==> src/rtl/wb_axi_pkg.sv <==
// Shared types and AXI encodings for the Wishbone-to-AXI DDR bridge.
package wb_axi_pkg;

  typedef enum logic [2:0] {
    IDLE,
    WADDR,
    WRESP,
    RADDR,
    RDATA
  } state_t;

  localparam logic [1:0] AXI_BURST_INCR      = 2'b01;
  localparam logic [2:0] AXI_SIZE_8B         = 3'd3;
  localparam int         AXI_RESP_SLVERR_BIT = 1;

  // Places the 32-bit Wishbone byte selects on the addressed half of the 64-bit beat.
  function automatic logic [7:0] lane_strobe(input logic lane, input logic [3:0] sel);
    return lane ? {sel, 4'h0} : {4'h0, sel};
  endfunction

endpackage

==> src/rtl/wb_axi_ddr_bridge.sv <==
// Wishbone B4 classic 32-bit slave to single-beat 64-bit AXI4 master feeding the DDR user port.
// One transaction in flight; every Wishbone access becomes exactly one AXI beat.
module wb_axi_ddr_bridge
  import wb_axi_pkg::*;
#(
  parameter int                  ADDR_WIDTH = 27,
  parameter int                  ID_WIDTH   = 1,
  parameter logic [ID_WIDTH-1:0] AXI_ID     = '0
) (
  input  logic                  clk,
  input  logic                  rst,
  // Wishbone slave
  input  logic [ADDR_WIDTH-1:0] wb_adr_i,
  input  logic [31:0]           wb_dat_i,
  input  logic [3:0]            wb_sel_i,
  input  logic                  wb_we_i,
  input  logic                  wb_cyc_i,
  input  logic                  wb_stb_i,
  output logic [31:0]           wb_dat_o,
  output logic                  wb_ack_o,
  output logic                  wb_err_o,
  // AXI4 write address
  output logic [ID_WIDTH-1:0]   o_awid,
  output logic [ADDR_WIDTH-1:0] o_awaddr,
  output logic [7:0]            o_awlen,
  output logic [2:0]            o_awsize,
  output logic [1:0]            o_awburst,
  output logic                  o_awvalid,
  input  logic                  i_awready,
  // AXI4 write data
  output logic [63:0]           o_wdata,
  output logic [7:0]            o_wstrb,
  output logic                  o_wlast,
  output logic                  o_wvalid,
  input  logic                  i_wready,
  // AXI4 write response
  input  logic [ID_WIDTH-1:0]   i_bid,
  input  logic [1:0]            i_bresp,
  input  logic                  i_bvalid,
  output logic                  o_bready,
  // AXI4 read address
  output logic [ID_WIDTH-1:0]   o_arid,
  output logic [ADDR_WIDTH-1:0] o_araddr,
  output logic [7:0]            o_arlen,
  output logic [2:0]            o_arsize,
  output logic [1:0]            o_arburst,
  output logic                  o_arvalid,
  input  logic                  i_arready,
  // AXI4 read data
  input  logic [ID_WIDTH-1:0]   i_rid,
  input  logic [63:0]           i_rdata,
  input  logic [1:0]            i_rresp,
  input  logic                  i_rlast,
  input  logic                  i_rvalid,
  output logic                  o_rready
);

  state_t                state, state_next;
  logic [ADDR_WIDTH-4:0] req_addr_hi;
  logic                  req_lane;
  logic [31:0]           req_dat;
  logic [3:0]            req_sel;
  logic                  aw_done, w_done, cyc_lost;
  logic                  accept, aw_hs, w_hs;
  logic                  resp_done, resp_err, resp_keep;

  // The ack/err cycle is excluded so a master still holding stb is not accepted twice.
  assign accept    = (state == IDLE) && wb_cyc_i && wb_stb_i && !wb_ack_o && !wb_err_o;
  assign aw_hs     = o_awvalid && i_awready;
  assign w_hs      = o_wvalid && i_wready;
  assign resp_keep = wb_cyc_i && !cyc_lost;

  assign o_awid    = AXI_ID;
  assign o_awaddr  = {req_addr_hi, 3'b000};
  assign o_awlen   = 8'd0;
  assign o_awsize  = AXI_SIZE_8B;
  assign o_awburst = AXI_BURST_INCR;
  assign o_wdata   = {req_dat, req_dat};
  assign o_wstrb   = lane_strobe(req_lane, req_sel);
  assign o_wlast   = 1'b1;
  assign o_arid    = AXI_ID;
  assign o_araddr  = {req_addr_hi, 3'b000};
  assign o_arlen   = 8'd0;
  assign o_arsize  = AXI_SIZE_8B;
  assign o_arburst = AXI_BURST_INCR;

  always_ff @(posedge clk) begin
    if (rst) state <= IDLE;
    else     state <= state_next;
  end

  always_comb begin
    // NOTE: default assignment first so no path through the case leaves a latch.
    state_next = state;
    case (state)
      IDLE:    if (accept) state_next = wb_we_i ? WADDR : RADDR;
      WADDR:   if ((aw_done || aw_hs) && (w_done || w_hs)) state_next = WRESP;
      WRESP:   if (i_bvalid) state_next = IDLE;
      RADDR:   if (i_arready) state_next = RDATA;
      RDATA:   if (i_rvalid) state_next = IDLE;
      default: state_next = IDLE;
    endcase
  end

  always_comb begin
    o_awvalid = 1'b0;
    o_wvalid  = 1'b0;
    o_bready  = 1'b0;
    o_arvalid = 1'b0;
    o_rready  = 1'b0;
    resp_done = 1'b0;
    resp_err  = 1'b0;
    case (state)
      WADDR: begin
        o_awvalid = !aw_done;
        o_wvalid  = !w_done;
      end
      WRESP: begin
        o_bready  = 1'b1;
        resp_done = i_bvalid;
        resp_err  = i_bresp[AXI_RESP_SLVERR_BIT];
      end
      RADDR: o_arvalid = 1'b1;
      RDATA: begin
        o_rready  = 1'b1;
        resp_done = i_rvalid;
        resp_err  = i_rresp[AXI_RESP_SLVERR_BIT] || !i_rlast;
      end
      default: ;
    endcase
  end

  always_ff @(posedge clk) begin
    if (rst) begin
      aw_done  <= 1'b0;
      w_done   <= 1'b0;
      cyc_lost <= 1'b0;
      wb_ack_o <= 1'b0;
      wb_err_o <= 1'b0;
      wb_dat_o <= '0;
    end else begin
      wb_ack_o <= resp_done && !resp_err && resp_keep;
      wb_err_o <= resp_done && resp_err && resp_keep;
      if (accept) begin
        aw_done  <= 1'b0;
        w_done   <= 1'b0;
        cyc_lost <= 1'b0;
      end else begin
        if (aw_hs) aw_done <= 1'b1;
        if (w_hs)  w_done  <= 1'b1;
        // An abandoned cycle still finishes on AXI but must not ack a later master.
        if (state != IDLE && !wb_cyc_i) cyc_lost <= 1'b1;
      end
      if (state == RDATA && i_rvalid)
        wb_dat_o <= req_lane ? i_rdata[63:32] : i_rdata[31:0];
    end
  end

  // NOTE: request payload needs no reset; it is only observed once a request has loaded it.
  always_ff @(posedge clk) begin
    if (accept) begin
      req_addr_hi <= wb_adr_i[ADDR_WIDTH-1:3];
      req_lane    <= wb_adr_i[2];
      req_dat     <= wb_dat_i;
      req_sel     <= wb_sel_i;
    end
  end

  logic unused_ok;
  assign unused_ok = ^{wb_adr_i[1:0], i_bid, i_rid, i_bresp, i_rresp};

endmodule

==> config.mk <==
export PLATFORM = ihp-sg13g2
export DESIGN_NAME = wb_axi_ddr_bridge
export DESIGN_NICKNAME = d
export VERILOG_FILES = /design/src/rtl/wb_axi_pkg.sv /design/src/rtl/wb_axi_ddr_bridge.sv
export SDC_FILE = /design/constraint.sdc
export NUM_CORES = 1
export LEC_CHECK = 0
export BUFFER_PORTS_ARGS = -buffer_cell sg13g2_buf_2
export CAP_MARGIN = 20
export CORE_MARGIN = 25
export CORE_UTILIZATION = 49
export DETAILED_ROUTE_END_ITERATION = 8
export MAX_ROUTING_LAYER = Metal4
export PLACE_DENSITY = 0.88
export SYNTH_ARGS = -nofsm -noshare
export SYNTH_HDL_FRONTEND = slang
export SYNTH_SLANG_ARGS = --single-unit
==> constraint.sdc <==
create_clock -name clk -period 1.55 [get_ports clk]
set_input_delay 0.0775 -clock clk [delete_from_list [all_inputs] [get_ports clk]]
set_output_delay 0.0775 -clock clk [all_outputs]
set_load 0.05 [all_outputs]
# ---- After elaboration in Yosys (flattened, before gate mapping)
# Cells that the tools add are included.
dict set report totals {
  input_bits 144
  mem_count 0
  ff_bits 101
  ramBits 0
  mem_bits_ro 0
  latchBits 0
  word_cells 65
}
dict set report classes {
  bitwise 0
  n_div 0
  magnitude_cmp 0
  addsub 0
  reduce_logical 29
  n_eq_ne 9
  shifts 0
  n_mul 0
  n_mux 16
}
# cell count
set op_table {}
lappend op_table {{$mux 32} 1}
lappend op_table {{$mux 3} 5}
lappend op_table {{$pmux 3 s5} 1}
lappend op_table {{$logic_and 1x1->1} 14}
lappend op_table {{$ne 2x2->1 const B} 5}
lappend op_table {{$logic_not 1->1} 8}
lappend op_table {{$mux 8} 1}
lappend op_table {{$eq 3x2->1 const B} 2}
lappend op_table {{$mux 1} 5}
lappend op_table {{$reduce_and 5->1} 1}
lappend op_table {{$pmux 1 s2} 2}
lappend op_table {{$eq 3x1->1 const B} 1}
lappend op_table {{$eq 3x3->1 const B} 1}
lappend op_table {{$logic_not 3->1} 1}
lappend op_table {{$logic_or 1x1->1} 3}
lappend op_table {{$reduce_bool 3->1} 1}
lappend op_table {{$mux 2} 1}
lappend op_table {{$reduce_or 2->1} 1}

# ---- Logic depth before layout (Yosys ltp)
# Gate-level depths: netlist (run 1).
dict set report logic_depth {
  ltp_word 7
  ltp_mapped 6
}

# ---- Least setup slack after synthesis (run 1)
# OpenSTA, ideal clock, no wires.
dict set report synth_timing {
  path_type {register -> output}
  start {reg state[0]}
  end {out o_awvalid}
  arrival_ps 921
  setup_slack_ps 552
  required_time_ps 1472
  stages_incl_launch_ff 4
  cell_sequence {dfrbpq_1 inv_1 nor3_1 nor2b_1}
}
dict set report synth_via {
  elab_chain_cells 2
}
# item line
set synth_lines {}
lappend synth_lines {{start, declared} wb_axi_ddr_bridge.sv:58} ;# state_t state, state_next;
lappend synth_lines {{start signal, assigned} wb_axi_ddr_bridge.sv:89} ;# else state <= state_next;
lappend synth_lines {{$eq 3x1->1} wb_axi_ddr_bridge.sv:113} ;# case (state)
lappend synth_lines {{$mux 1} wb_axi_ddr_bridge.sv:113}
lappend synth_lines {{end, declared} wb_axi_ddr_bridge.sv:28} ;# output logic o_awvalid,
# Every way passes these cells.

# ---- Final worst setup path (run 1)
dict set report layout_timing {
  start {reg state[0]}
  end {out o_wvalid}
}
dict set report layout_via {
  elab_chain_cells 2
}
# item line
set layout_lines {}
lappend layout_lines {{$eq 3x1->1} wb_axi_ddr_bridge.sv:113}
lappend layout_lines {{$mux 1} wb_axi_ddr_bridge.sv:113}
lappend layout_lines {{end, declared} wb_axi_ddr_bridge.sv:34} ;# output logic o_wvalid,
# Every way passes these cells.

==> results of run 1 <==
==> state kept, by name, summed over array words and instances, names as in the netlist, 3 cells and up <==
| signal | flops |
|---|---|
| req_addr_hi | 24 |
| req_dat | 32 |
| req_sel | 4 |
| state | 3 |
| wb_dat_o | 32 |
==> logic make-up (layout without fill, tap and decap cells) <==
| logic type | after synthesis | after routing | synth area share |
|---|---|---|---|
| and+or+nand+nor | 136 | 136 | 0.123 |
| buffers and inverters | 119 | 428 | 0.130 |
| DFF | 101 | 101 | 0.544 |
| muxes | 94 | 94 | 0.187 |
| AOI/OAI and AO/OA | 12 | 12 | 0.0132 |
| other | 2 | 136 | 0.00160 |
==> placed cells by master, fill, tap and decap left out <==
master                count
sg13g2_nor2_1            69
sg13g2_a21oi_1            6
sg13g2_buf_4              4
sg13g2_nand2b_1           2
sg13g2_dlygate4sd3_1     68
sg13g2_nand2_1            3
sg13g2_buf_8             16
sg13g2_inv_1             14
sg13g2_and3_1             2
sg13g2_a22oi_1            3
sg13g2_buf_1             29
sg13g2_or2_1              2
sg13g2_nor2b_1           11
sg13g2_o21ai_1            2
sg13g2_tiehi            108
sg13g2_nor3_1            36
sg13g2_tielo             28
sg13g2_buf_2            297
sg13g2_mux2_1            94
sg13g2_a221oi_1           1
sg13g2_nor3_2             1
sg13g2_and2_1             7
sg13g2_nand3_1            2
sg13g2_dfrbpq_1         101
sg13g2_or4_1              1
==> routing by layer <==
layer	global-route usage	vias up	routed length (um)
Metal5	-	-	0
Metal4	0.00354	0	762
Metal3	0.166	116	12600
Metal2	0.271	2098	15300
Metal1	-	2283	-
==> power by group through the flow <==
| stage | Sequential [W] | Clock (W) | Combinational (W) |
|---|---|---|---|
| 2_1_floorplan | 0.00477 | 0 | 0.00152 |
| 6_report | 0.00425 | 0.00145 | 0.00290 |
| 3_5_place_dp | 0.00427 | 0 | 0.00273 |
| 3_3_place_gp | 0.00424 | 0 | 0.00270 |
| 5_1_grt | 0.00429 | 0.00158 | 0.00301 |
| 4_1_cts | 0.00423 | 0.00149 | 0.00285 |
==> per-stage QoR <==
stage / hold slack, ns / util / setup slack, ns / cell area (um2)
2_1_floorplan: 0.183 / - / 0.552 / 10100
3_3_place_gp: 0.269 / 0.662 / 0.366 / 11800
3_5_place_dp: 0.270 / 0.662 / 0.292 / 11800
4_1_cts: 0.0112 / 0.749 / 0.135 / 13400
5_1_grt: 0.0195 / 0.749 / 0.0330 / 13400
6_report: 0.0263 / 0.749 / 0.128 / 13400
==> area by class of cell <==
| class | count | area share |
|---|---|---|
| tie cells | 136 | 0.0736 |
| flip-flops and latches | 101 | 0.369 |
| clock inverters | 11 | 0.00446 |
| repair buffers | 397 | 0.303 |
| clock buffers | 17 | 0.0292 |
| multi-input cells | 242 | 0.220 |
| inverters | 3 | 0.00122 |
==> what timing repair did <==
action | in CTS | in global routing
endpoints found under the hold margin | 67 | 0
hold buffers | 68 | 0
setup buffers | 0 | 0
==> path summary, 6_finish.rpt <==
path	cells past startpoint	slack, ns	start	to
worst min register to register	2	0.31	cyc_lost	cyc_lost
worst min-delay path	3	0.03	i_rvalid	state[2]
worst max-delay path	4	0.13	state[0]	o_wvalid
worst max register to register	5	0.13	state[0]	w_done
==> worst min-delay path: stages <==
cell	delay [ns]
sg13g2_buf_2	0.08
sg13g2_nand2b_1	0.08
sg13g2_a21oi_1	0.08
==> impl_results.html, run 1 <==
<table>
<tr><th>Metric</th><th>Value</th></tr>
<tr><th colspan="2">Outcome</th></tr>
<tr><td>Failing checks</td><td>max-fanout violations</td></tr>
<tr><td>Outcome</td><td>finished, violations left</td></tr>
<tr><th colspan="2">Setup path</th></tr>
<tr><td>Max FO, Critical Path</td><td>7</td></tr>
<tr><td>Crit path max-delay family</td><td>simple AND/OR/NAND/NOR gates</td></tr>
<tr><td>Delay of the slowest critical-path stage</td><td>0.31 ns</td></tr>
<tr><td>Crit path max-delay cell type</td><td>sg13g2_nor3_1</td></tr>
<tr><td>Arrival time worst endpoint</td><td>1.34 ns</td></tr>
<tr><td>Element type at the critical path start</td><td>flip-flop</td></tr>
<tr><td>Crit path buffers/inverters</td><td>2</td></tr>
<tr><td>Element type at the critical path end</td><td>primary output</td></tr>
<tr><td>Data required time of the critical path</td><td>1.47 ns</td></tr>
<tr><td>Cell-by-cell listing of the critical path</td><td>inv_1 -&gt; nor3_1 -&gt; nor2b_1 -&gt; buf_2</td></tr>
<tr><td>Critical path start-end classification</td><td>reg2out</td></tr>
<tr><th colspan="2">Global route</th></tr>
<tr><td>Largest net degree at the start of global routing</td><td>17</td></tr>
<tr><td>Residual overflow from global routing</td><td>0</td></tr>
<tr><td>Antenna violations before repair</td><td>0</td></tr>
<tr><td>Number of global-route vias before repair</td><td>4826</td></tr>
<tr><td>Global-route wire length before repair</td><td>40100 um</td></tr>
<tr><td>GRT Total Usage</td><td>0.149</td></tr>
<tr><th colspan="2">Placed design</th></tr>
<tr><td>Inst Count DP</td><td>811</td></tr>
<tr><td>Final Wtd Congestion</td><td>0.806</td></tr>
<tr><td>Hpwl dp</td><td>22300 um</td></tr>
<tr><td>IO Port Bufs</td><td>296</td></tr>
<tr><th colspan="2">Clocking</th></tr>
<tr><td>Cts repair resizes</td><td>0</td></tr>
<tr><td>Clk buf depth</td><td>2</td></tr>
<tr><td>Clk Tree Root Cell</td><td>sg13g2_buf_4</td></tr>
<tr><td>CTS Buf Count</td><td>17</td></tr>
<tr><td>Skew-Pair Late Insertion Delay</td><td>0.33 ns</td></tr>
<tr><td>Clock sink count</td><td>101</td></tr>
<tr><td>CTS tree</td><td>done</td></tr>
<tr><td>Clock-pin slew reported for the worst setup and hold paths after clock tree synthesis</td><td>0.04 ns</td></tr>
<tr><td># H-tree levels</td><td>4</td></tr>
<tr><th colspan="2">Cells and area</th></tr>
<tr><td>Total Nets Final</td><td>1042</td></tr>
<tr><td>Area growth from synthesis to layout</td><td>47.4%</td></tr>
<tr><td>Layout cell share with drive strength beyond 1</td><td>0.351</td></tr>
<tr><td>Number of antenna repair diodes</td><td>0</td></tr>
<tr><td>FF/Latch Area</td><td>4950 um2</td></tr>
<tr><td>Total of fill cells in the finished design</td><td>708</td></tr>
<tr><td>Number of non-filler instances in the completed layout</td><td>907</td></tr>
<tr><td>Area of combinational cells with multiple inputs</td><td>2950 um2</td></tr>
<tr><th colspan="2">Power</th></tr>
<tr><td>Internal power component</td><td>0.00577 W</td></tr>
<tr><td>Clock group share of total power</td><td>0.169</td></tr>
<tr><td>Comb pwr share</td><td>0.337</td></tr>
<tr><td>Portion of total power attributed to sequential cells</td><td>0.494</td></tr>
<tr><td>Maximum ir drop on the vdd rail</td><td>7.46 mV</td></tr>
<tr><td>Pwr Density</td><td>641 nW/um2</td></tr>
<tr><td>Switching portion of total power</td><td>0.329</td></tr>
<tr><td>Sum of internal, switching and leakage power</td><td>0.00860 W</td></tr>
<tr><td>Static power due to leakage</td><td>403 nW</td></tr>
<tr><td>Net switching component of the power</td><td>0.00283 W</td></tr>
<tr><th colspan="2">Synth</th></tr>
<tr><td>Cell accounting for the most synthesized area</td><td>sg13g2_dfrbpq_1</td></tr>
<tr><td>Cell area after synthesis</td><td>9100 um2</td></tr>
<tr><td>Commonest cells in the netlist</td><td>sg13g2_dfrbpq_1, sg13g2_buf_1, sg13g2_mux2_1, sg13g2_nor2_1, sg13g2_nor3_1</td></tr>
<tr><td>Synth Instances</td><td>464</td></tr>
<tr><td>Flop and latch count out of synthesis</td><td>101</td></tr>
<tr><td>Most used flip-flop cell after synthesis</td><td>sg13g2_dfrbpq_1</td></tr>
<tr><td>Yosys top cell area share</td><td>0.544</td></tr>
<tr><td>Biggest area contributors in the synthesized netlist</td><td>sg13g2_dfrbpq_1, sg13g2_mux2_1, sg13g2_buf_1, sg13g2_nor2_1, sg13g2_nor3_1</td></tr>
<tr><td>Mean cell area of the mapped netlist</td><td>19.6 um2</td></tr>
<tr><td>Distinct cell type count of the synthesized netlist</td><td>25</td></tr>
<tr><td>Fraction of the yosys area taken by sequential cells</td><td>0.544</td></tr>
<tr><td>Leading cell type by number of instances after synthesis</td><td>sg13g2_dfrbpq_1</td></tr>
<tr><td>Synthesis warning total</td><td>1</td></tr>
<tr><th colspan="2">STA</th></tr>
<tr><td>Setup repair after global routing missed its margin</td><td>false</td></tr>
<tr><td>Worst slew pin tran</td><td>0.364 ns</td></tr>
<tr><td>Final number of hold-violating endpoints</td><td>0</td></tr>
<tr><td>Final slew viol count</td><td>0</td></tr>
<tr><td>Clock Skew</td><td>0.00702 ns</td></tr>
<tr><td>Minimum period implied by the final worst setup slack</td><td>1.42 ns</td></tr>
<tr><td>Setup TNS Final</td><td>0 ns</td></tr>
<tr><td>Max frequency</td><td>703 MHz</td></tr>
<tr><td>Final period utilization</td><td>0.917</td></tr>
<tr><td>Number of max-fanout violations in the final report</td><td>1</td></tr>
<tr><td>Final setup violation count</td><td>0</td></tr>
<tr><td>Remaining max-slew budget at the tightest pin</td><td>0.855</td></tr>
<tr><th colspan="2">Floorplanning</th></tr>
<tr><td>Die extent in x</td><td>186 um</td></tr>
<tr><td>Area of the placeable core</td><td>17900 um2</td></tr>
<tr><td>Cell row count</td><td>35</td></tr>
<tr><td>Effective utilization at floorplan</td><td>0.508</td></tr>
<tr><td>Die outline area</td><td>34700 um2</td></tr>
<tr><td>Die boundary height</td><td>186 um</td></tr>
<tr><td># Taps</td><td>0</td></tr>
<tr><td>Number of I/O pins</td><td>338</td></tr>
<tr><th colspan="2">Worst hold path</th></tr>
<tr><td>Worst hold-check path type</td><td>in2reg</td></tr>
<tr><th colspan="2">Detailed routing</th></tr>
<tr><td>Violation count after the first detailed-route iteration</td><td>237</td></tr>
<tr><td>Count of antenna-violating nets left after detailed routing</td><td>0</td></tr>
<tr><td>Wire length reported by the detailed router</td><td>28700 um</td></tr>
<tr><td>Post-detailed-route wirelength per cell</td><td>31.6 um</td></tr>
<tr><td>Drt via density</td><td>4.96</td></tr>
<tr><td>DRC errors left</td><td>0</td></tr>
<tr><td>Routed via count</td><td>4497</td></tr>
<tr><td>Drt first pass iters</td><td>4</td></tr>
<tr><th colspan="2">Run</th></tr>
<tr><td>Max-cap violations</td><td>0</td></tr>
</table>
(Power assumes the default switching activity.)
==> run 2, diff against run 1 <==
--- a/config.mk
+++ b/config.mk
@@ -10,8 +10,8 @@
 export CORE_MARGIN = 25
 export CORE_UTILIZATION = 49
 export DETAILED_ROUTE_END_ITERATION = 8
-export MAX_ROUTING_LAYER = Metal4
 export PLACE_DENSITY = 0.88
+export RECOVER_POWER = 25
 export SYNTH_ARGS = -nofsm -noshare
 export SYNTH_HDL_FRONTEND = slang
 export SYNTH_SLANG_ARGS = --single-unit
==> impl_results.html, run 2 (synthesized netlist as in run 1, its figures left out) <==
<table>
<tr><th>Metric</th><th>Value</th></tr>
<tr><th colspan="2">Outcome</th></tr>
<tr><td>Outcome</td><td>finished, violations left</td></tr>
<tr><td>Failing checks</td><td>max-fanout violations</td></tr>
<tr><th colspan="2">STA</th></tr>
<tr><td>Remaining max-slew budget at the tightest pin</td><td>0.861</td></tr>
<tr><td>Worst slew pin tran</td><td>0.348 ns</td></tr>
<tr><td>Minimum period implied by the final worst setup slack</td><td>1.41 ns</td></tr>
<tr><td>Final slew viol count</td><td>0</td></tr>
<tr><td>Setup TNS Final</td><td>0 ns</td></tr>
<tr><td>Final setup violation count</td><td>0</td></tr>
<tr><td>Clock Skew</td><td>0.00635 ns</td></tr>
<tr><td>Worst slack on hold paths</td><td>0.0291 ns</td></tr>
<tr><td>Final period utilization</td><td>0.910</td></tr>
<tr><td>Setup repair after global routing missed its margin</td><td>false</td></tr>
<tr><td>Max frequency</td><td>709 MHz</td></tr>
<tr><td>Number of max-fanout violations in the final report</td><td>1</td></tr>
<tr><td>Final number of hold-violating endpoints</td><td>0</td></tr>
<tr><td>Worst setup slack after layout</td><td>0.140 ns</td></tr>
<tr><th colspan="2">Global route</th></tr>
<tr><td>GRT Total Usage</td><td>0.107</td></tr>
<tr><td>Antenna violations before repair</td><td>0</td></tr>
<tr><td>Largest net degree at the start of global routing</td><td>17</td></tr>
<tr><td>Residual overflow from global routing</td><td>0</td></tr>
<tr><td>Global-route wire length before repair</td><td>39900 um</td></tr>
<tr><td>Number of global-route vias before repair</td><td>4802</td></tr>
<tr><th colspan="2">Cells and area</th></tr>
<tr><td>Layout cell share with drive strength beyond 1</td><td>0.279</td></tr>
<tr><td>Area growth from synthesis to layout</td><td>46.1%</td></tr>
<tr><td>Area of combinational cells with multiple inputs</td><td>2950 um2</td></tr>
<tr><td>Total of fill cells in the finished design</td><td>760</td></tr>
<tr><td>Top Registers</td><td>req_dat x32, wb_dat_o x32, req_addr_hi x24</td></tr>
<tr><td>Most used cells in the layout excluding fill and tap cells</td><td>sg13g2_buf_2, sg13g2_tiehi, sg13g2_dfrbpq_1</td></tr>
<tr><td>FF/Latch Area</td><td>4950 um2</td></tr>
<tr><td>Total Nets Final</td><td>1042</td></tr>
<tr><td>Number of antenna repair diodes</td><td>0</td></tr>
<tr><td>Most frequent standard cell in the layout excluding fill and tap cells</td><td>sg13g2_buf_2</td></tr>
<tr><th colspan="2">Power</th></tr>
<tr><td>Switching portion of total power</td><td>0.330</td></tr>
<tr><td>Static power due to leakage</td><td>399 nW</td></tr>
<tr><td>Pwr Density</td><td>643 nW/um2</td></tr>
<tr><td>Maximum ir drop on the vdd rail</td><td>7.71 mV</td></tr>
<tr><td>Comb pwr share</td><td>0.334</td></tr>
<tr><td>Net switching component of the power</td><td>0.00282 W</td></tr>
<tr><td>Portion of total power attributed to sequential cells</td><td>0.497</td></tr>
<tr><td>Internal power component</td><td>0.00573 W</td></tr>
<tr><td>Clock group share of total power</td><td>0.169</td></tr>
<tr><th colspan="2">Detailed routing</th></tr>
<tr><td>DRC errors left</td><td>0</td></tr>
<tr><td>Violation count after the first detailed-route iteration</td><td>226</td></tr>
<tr><td>Drt via density</td><td>4.97</td></tr>
<tr><td>Post-detailed-route wirelength per cell</td><td>31.6 um</td></tr>
<tr><td>Wire length reported by the detailed router</td><td>28600 um</td></tr>
<tr><td>Count of antenna-violating nets left after detailed routing</td><td>0</td></tr>
<tr><td>Drt first pass iters</td><td>4</td></tr>
<tr><td>Routed via count</td><td>4506</td></tr>
<tr><th colspan="2">Placed design</th></tr>
<tr><td>Worst slack after detailed placement</td><td>0.292 ns</td></tr>
<tr><td>Hpwl dp</td><td>22300 um</td></tr>
<tr><td>IO Port Bufs</td><td>296</td></tr>
<tr><td>Final Wtd Congestion</td><td>0.651</td></tr>
<tr><th colspan="2">Floorplanning</th></tr>
<tr><td>Die extent in x</td><td>186 um</td></tr>
<tr><td># Taps</td><td>0</td></tr>
<tr><td>Effective utilization at floorplan</td><td>0.508</td></tr>
<tr><td>Die boundary height</td><td>186 um</td></tr>
<tr><td>Die outline area</td><td>34700 um2</td></tr>
<tr><td>Cell row count</td><td>35</td></tr>
<tr><td>Number of I/O pins</td><td>338</td></tr>
<tr><td>Area of the placeable core</td><td>17900 um2</td></tr>
<tr><th colspan="2">Clocking</th></tr>
<tr><td># H-tree levels</td><td>4</td></tr>
<tr><td>Clock sink count</td><td>101</td></tr>
<tr><td>CTS Buf Count</td><td>17</td></tr>
<tr><td>Clock-pin slew reported for the worst setup and hold paths after clock tree synthesis</td><td>0.04 ns</td></tr>
<tr><td>CTS tree</td><td>done</td></tr>
<tr><td>Cts repair resizes</td><td>0</td></tr>
<tr><td>Skew-Pair Late Insertion Delay</td><td>0.33 ns</td></tr>
<tr><td>Clk Tree Root Cell</td><td>sg13g2_buf_4</td></tr>
<tr><td>Clk buf depth</td><td>2</td></tr>
<tr><th colspan="2">Setup path</th></tr>
<tr><td>Element type at the critical path end</td><td>primary output</td></tr>
<tr><td>Max FO, Critical Path</td><td>7</td></tr>
<tr><td>Element type at the critical path start</td><td>flip-flop</td></tr>
<tr><td>Arrival time worst endpoint</td><td>1.33 ns</td></tr>
<tr><td>Data required time of the critical path</td><td>1.47 ns</td></tr>
<tr><td>Critical path start-end classification</td><td>reg2out</td></tr>
<tr><th colspan="2">Worst hold path</th></tr>
<tr><td>Worst hold-check path type</td><td>in2reg</td></tr>
<tr><th colspan="2">Run</th></tr>
<tr><td>Max-cap violations</td><td>0</td></tr>
</table>
==> run 2: layout make-up <==
class                   instances  area share
clock buffers                  17      0.0295
clock inverters                11     0.00450
inverters                       3     0.00123
multi-input cells             242       0.222
flip-flops and latches        101       0.372
tie cells                     136      0.0743
repair buffers                397       0.296
==> run 2: power groups by stage <==
stage                     sequential, W  combinational [W]  clock (W)
after CTS                       0.00423            0.00285    0.00149
after global placement          0.00424            0.00270          0
after global routing            0.00429            0.00296    0.00157
after detailed placement        0.00427            0.00273          0
after floorplan                 0.00477            0.00152          0
final                           0.00425            0.00286    0.00145
==> run 2: layer usage <==
metal	track usage	up-vias	routed length, um
Metal5	0	-	12
Metal3	0.166	125	12600
Metal1	-	2285	-
Metal2	0.271	2092	15300
Metal4	0.00354	4	802
==> run 2: repair_timing <==
item | CTS | global route
hold buffers | 68 | 0
hold endpoints to repair | 67 | 0
setup buffers | 0 | 0
==> run 2: path summary, 6_finish.rpt <==
path | start | to | slack (ns) | cells after the start
min reg2reg | cyc_lost | cyc_lost | 0.31 | 2
max | state[0] | o_wvalid | 0.14 | 4
min | i_bresp[1] | wb_err_o | 0.03 | 3
max reg2reg | state[0] | w_done | 0.14 | 5
==> run 2: worst max-delay path: stages, from the launching register on <==
cell and delay, ns:
sg13g2_dfrbpq_1 0.26, sg13g2_inv_1 0.09, sg13g2_nor3_1 0.30, sg13g2_nor2b_1 0.19, sg13g2_buf_2 0.17
==> run 2: metrics by stage <==
| step | total power, W | cells | cell area (um2) | util |
|---|---|---|---|---|
| after CTS | 0.00857 | 907 | 13400 | 0.749 |
| after global placement | 0.00694 | 811 | 11800 | 0.662 |
| after floorplan | 0.00628 | 598 | 10100 | - |
| after global routing | 0.00882 | 907 | 13300 | 0.742 |
| final | 0.00855 | 907 | 13300 | 0.742 |
| after detailed placement | 0.00700 | 811 | 11800 | 0.662 |
==> run 3, diff against run 2 <==
--- a/config.mk
+++ b/config.mk
@@ -7,10 +7,12 @@
 export LEC_CHECK = 0
 export BUFFER_PORTS_ARGS = -buffer_cell sg13g2_buf_2
 export CAP_MARGIN = 20
+export CELL_PAD_IN_SITES_DETAIL_PLACEMENT = 0
+export CELL_PAD_IN_SITES_GLOBAL_PLACEMENT = 1
 export CORE_MARGIN = 25
-export CORE_UTILIZATION = 49
+export CORE_UTILIZATION = 37
 export DETAILED_ROUTE_END_ITERATION = 8
-export PLACE_DENSITY = 0.88
+export PLACE_DENSITY_LB_ADDON = 0.1
 export RECOVER_POWER = 25
 export SYNTH_ARGS = -nofsm -noshare
 export SYNTH_HDL_FRONTEND = slang
==> impl_results.html, run 3 (synthesized netlist as in run 1, its figures left out) <==
<table>
<tr><th>Metric</th><th>Value</th></tr>
<tr><th colspan="2">Outcome</th></tr>
<tr><td>Outcome</td><td>finished, violations left</td></tr>
<tr><td>Failing checks</td><td>max-fanout violations</td></tr>
<tr><th colspan="2">Clocking</th></tr>
<tr><td>CTS Buf Count</td><td>17</td></tr>
<tr><td># H-tree levels</td><td>4</td></tr>
<tr><td>CTS tree</td><td>done</td></tr>
<tr><td>Clock-pin slew reported for the worst setup and hold paths after clock tree synthesis</td><td>0.03 ns</td></tr>
<tr><td>Clk buf depth</td><td>2</td></tr>
<tr><td>Cts repair resizes</td><td>0</td></tr>
<tr><td>Skew-Pair Late Insertion Delay</td><td>0.29 ns</td></tr>
<tr><td>Clk Tree Root Cell</td><td>sg13g2_buf_8</td></tr>
<tr><td>Clock sink count</td><td>101</td></tr>
<tr><th colspan="2">Placed design</th></tr>
<tr><td>IO Port Bufs</td><td>296</td></tr>
<tr><td>Final Wtd Congestion</td><td>0.651</td></tr>
<tr><td>Worst slack after detailed placement</td><td>0.179 ns</td></tr>
<tr><td>Hpwl dp</td><td>21200 um</td></tr>
<tr><td>Inst Count DP</td><td>816</td></tr>
<tr><th colspan="2">Power</th></tr>
<tr><td>Maximum ir drop on the vdd rail</td><td>8.47 mV</td></tr>
<tr><td>Static power due to leakage</td><td>754 nW</td></tr>
<tr><td>Pwr Density</td><td>684 nW/um2</td></tr>
<tr><th colspan="2">Floorplanning</th></tr>
<tr><td>Number of I/O pins</td><td>338</td></tr>
<tr><td>Die extent in x</td><td>207 um</td></tr>
<tr><td>Die boundary height</td><td>207 um</td></tr>
<tr><td>Effective utilization at floorplan</td><td>0.376</td></tr>
<tr><td>Cell row count</td><td>41</td></tr>
<tr><td>Die outline area</td><td>42800 um2</td></tr>
<tr><td>Area of the placeable core</td><td>24200 um2</td></tr>
<tr><td># Taps</td><td>0</td></tr>
<tr><th colspan="2">STA</th></tr>
<tr><td>Minimum period implied by the final worst setup slack</td><td>1.35 ns</td></tr>
<tr><td>Worst slew pin tran</td><td>0.316 ns</td></tr>
<tr><td>Remaining max-slew budget at the tightest pin</td><td>0.874</td></tr>
<tr><td>Setup TNS Final</td><td>0 ns</td></tr>
<tr><td>Max frequency</td><td>740 MHz</td></tr>
<tr><td>Final setup violation count</td><td>0</td></tr>
<tr><td>Final period utilization</td><td>0.871</td></tr>
<tr><td>Number of max-fanout violations in the final report</td><td>1</td></tr>
<tr><td>Worst slack on hold paths</td><td>0.0322 ns</td></tr>
<tr><td>Worst setup slack after layout</td><td>0.199 ns</td></tr>
<tr><td>Final number of hold-violating endpoints</td><td>0</td></tr>
<tr><td>Final slew viol count</td><td>0</td></tr>
<tr><td>Clock Skew</td><td>0.00474 ns</td></tr>
<tr><td>Setup repair after global routing missed its margin</td><td>false</td></tr>
<tr><th colspan="2">Worst hold path</th></tr>
<tr><td>Worst hold path stage count</td><td>3</td></tr>
<tr><td>Worst hold-check path type</td><td>in2reg</td></tr>
<tr><th colspan="2">Setup path</th></tr>
<tr><td>Reg-to-reg critical path startpoint</td><td>state[0]</td></tr>
<tr><td>Delay of the slowest critical-path stage</td><td>0.30 ns</td></tr>
<tr><td>End point of the critical path</td><td>o_wvalid</td></tr>
<tr><td>Crit path max-delay cell type</td><td>sg13g2_nor3_1</td></tr>
<tr><td>Reg2Reg Setup Slack</td><td>0.29 ns</td></tr>
<tr><td>Arrival time worst endpoint</td><td>1.27 ns</td></tr>
<tr><td>Logic depth of the worst register-to-register path</td><td>5</td></tr>
<tr><td>Data required time of the critical path</td><td>1.47 ns</td></tr>
<tr><td>Crit path max-delay family</td><td>simple AND/OR/NAND/NOR gates</td></tr>
<tr><td>Critical path start-end classification</td><td>reg2out</td></tr>
<tr><td>Element type at the critical path end</td><td>primary output</td></tr>
<tr><td>Cell-by-cell listing of the critical path</td><td>buf_1 -&gt; nor3_1 -&gt; nor2b_1 -&gt; buf_2</td></tr>
<tr><td>Worst path depth</td><td>4</td></tr>
<tr><td>Reg2reg end</td><td>wb_dat_o[9]</td></tr>
<tr><td>Element type at the critical path start</td><td>flip-flop</td></tr>
<tr><td>Max FO, Critical Path</td><td>8</td></tr>
<tr><td>Crit path buffers/inverters</td><td>2</td></tr>
<tr><td>Crit path launch</td><td>state[2]</td></tr>
<tr><th colspan="2">Cells and area</th></tr>
<tr><td>Top Registers</td><td>req_dat x32, wb_dat_o x32, req_addr_hi x24</td></tr>
<tr><td>Number of antenna repair diodes</td><td>0</td></tr>
<tr><td>Number of non-filler instances in the completed layout</td><td>913</td></tr>
<tr><td>Total Nets Final</td><td>1048</td></tr>
<tr><td>Layout cell share with drive strength beyond 1</td><td>0.277</td></tr>
<tr><td>Area growth from synthesis to layout</td><td>50.5%</td></tr>
<tr><td>Most used cells in the layout excluding fill and tap cells</td><td>sg13g2_buf_2, sg13g2_tiehi, sg13g2_dfrbpq_1, sg13g2_buf_1, sg13g2_mux2_1</td></tr>
<tr><td>Most frequent standard cell in the layout excluding fill and tap cells</td><td>sg13g2_buf_2</td></tr>
<tr><td>Total of fill cells in the finished design</td><td>1335</td></tr>
<tr><th colspan="2">Global route</th></tr>
<tr><td>Residual overflow from global routing</td><td>0</td></tr>
<tr><td>GRT Total Usage</td><td>0.0777</td></tr>
<tr><td>Metal3 track demand over resource</td><td>0.134</td></tr>
<tr><td>Metal4 Use GR</td><td>0</td></tr>
<tr><td>Largest net degree at the start of global routing</td><td>17</td></tr>
<tr><td>Global-route wire length before repair</td><td>36100 um</td></tr>
<tr><td>Number of global-route vias before repair</td><td>4790</td></tr>
<tr><td>Grt Metal2 use</td><td>0.182</td></tr>
<tr><td>Busiest grt layer</td><td>Metal2</td></tr>
<tr><td>Antenna violations before repair</td><td>0</td></tr>
<tr><th colspan="2">Detailed routing</th></tr>
<tr><td>Post-detailed-route wirelength per cell</td><td>28.0 um</td></tr>
<tr><td>DRT Metal2 WL</td><td>13300 um</td></tr>
<tr><td>Violation count after the first detailed-route iteration</td><td>142</td></tr>
<tr><td>Total Metal3 wirelength after detailed routing</td><td>12100 um</td></tr>
<tr><td>Wire length reported by the detailed router</td><td>25500 um</td></tr>
<tr><td>Drt first pass iters</td><td>4</td></tr>
<tr><td>Count of antenna-violating nets left after detailed routing</td><td>0</td></tr>
<tr><td>Routed via count</td><td>4183</td></tr>
<tr><td>Drt via density</td><td>4.58</td></tr>
<tr><td>Metal4 wirelength from detailed routing</td><td>63 um</td></tr>
<tr><td>DRC errors left</td><td>0</td></tr>
<tr><th colspan="2">Run</th></tr>
<tr><td>Max-cap violations</td><td>0</td></tr>
</table>
run 3: cell types whose count changed in the layout (fill, tap and decap cells not counted):
cell                  change
sg13g2_buf_4              -3
sg13g2_buf_1              +7
sg13g2_buf_8             -14
sg13g2_buf_16            +16
sg13g2_dlygate4sd3_1      -1
sg13g2_buf_2              +1
run 3: worst min path at each step:
stage | start | end | slack (ns)
4_1_cts | i_bresp[1] | wb_err_o | 0.02
3_5_place_dp | wb_dat_i[25] | req_dat[25] | 0.27
5_1_grt | i_rvalid | state[2] | 0.03
3_3_place_gp | wb_dat_i[2] | req_dat[2] | 0.27
6_report | i_rvalid | state[2] | 0.03
2_1_floorplan | i_arready | state[2] | 0.18
run 3: cell type report:
class | count | area, um2 | share of cell area
clock inverter | 11 | 59.9 | 0.00437
tie | 136 | 987 | 0.0721
timing repair buffer | 403 | 3980 | 0.291
sequential | 101 | 4950 | 0.361
inverter | 3 | 16.3 | 0.00119
multi-input combinational | 242 | 2950 | 0.215
clock buffer | 17 | 749 | 0.0547
run 3: worst min-delay path: cells and delay by family:
family | cells | cell delay (ns)
and+or+nand+nor | 1 | 0.08
buffers and inverters | 1 | 0.08
AOI/OAI and AO/OA | 1 | 0.05
run 3: per-stage QoR:
step,instance area (um2),utilization,total power (W)
3_3_place_gp,11900,0.491,0.00698
3_5_place_dp,11900,0.491,0.00699
4_1_cts,13800,0.570,0.00948
2_1_floorplan,10100,-,0.00628
6_report,13700,0.566,0.00936
5_1_grt,13700,0.566,0.00969
run 3: metal layers:
metal   share of wire  vias to the layer above
Metal3           0.48                       16
Metal1              -                     2295
Metal4         0.0025                        0
Metal2           0.52                     1872
Metal5              0                        -
run 3: timing repair:
action | CTS | global route
setup buffers | 0 | 2
setup endpoints to repair | 0 | 2
hold buffers | 67 | 0
hold endpoints to repair | 67 | 0
run 3: power by group:
part | switching, W | internal [W]
registers | 0.000200 | 0.00402
logic | 0.00187 | 0.000924
clock network | 0.000786 | 0.00156
total | 0.00285 | 0.00651
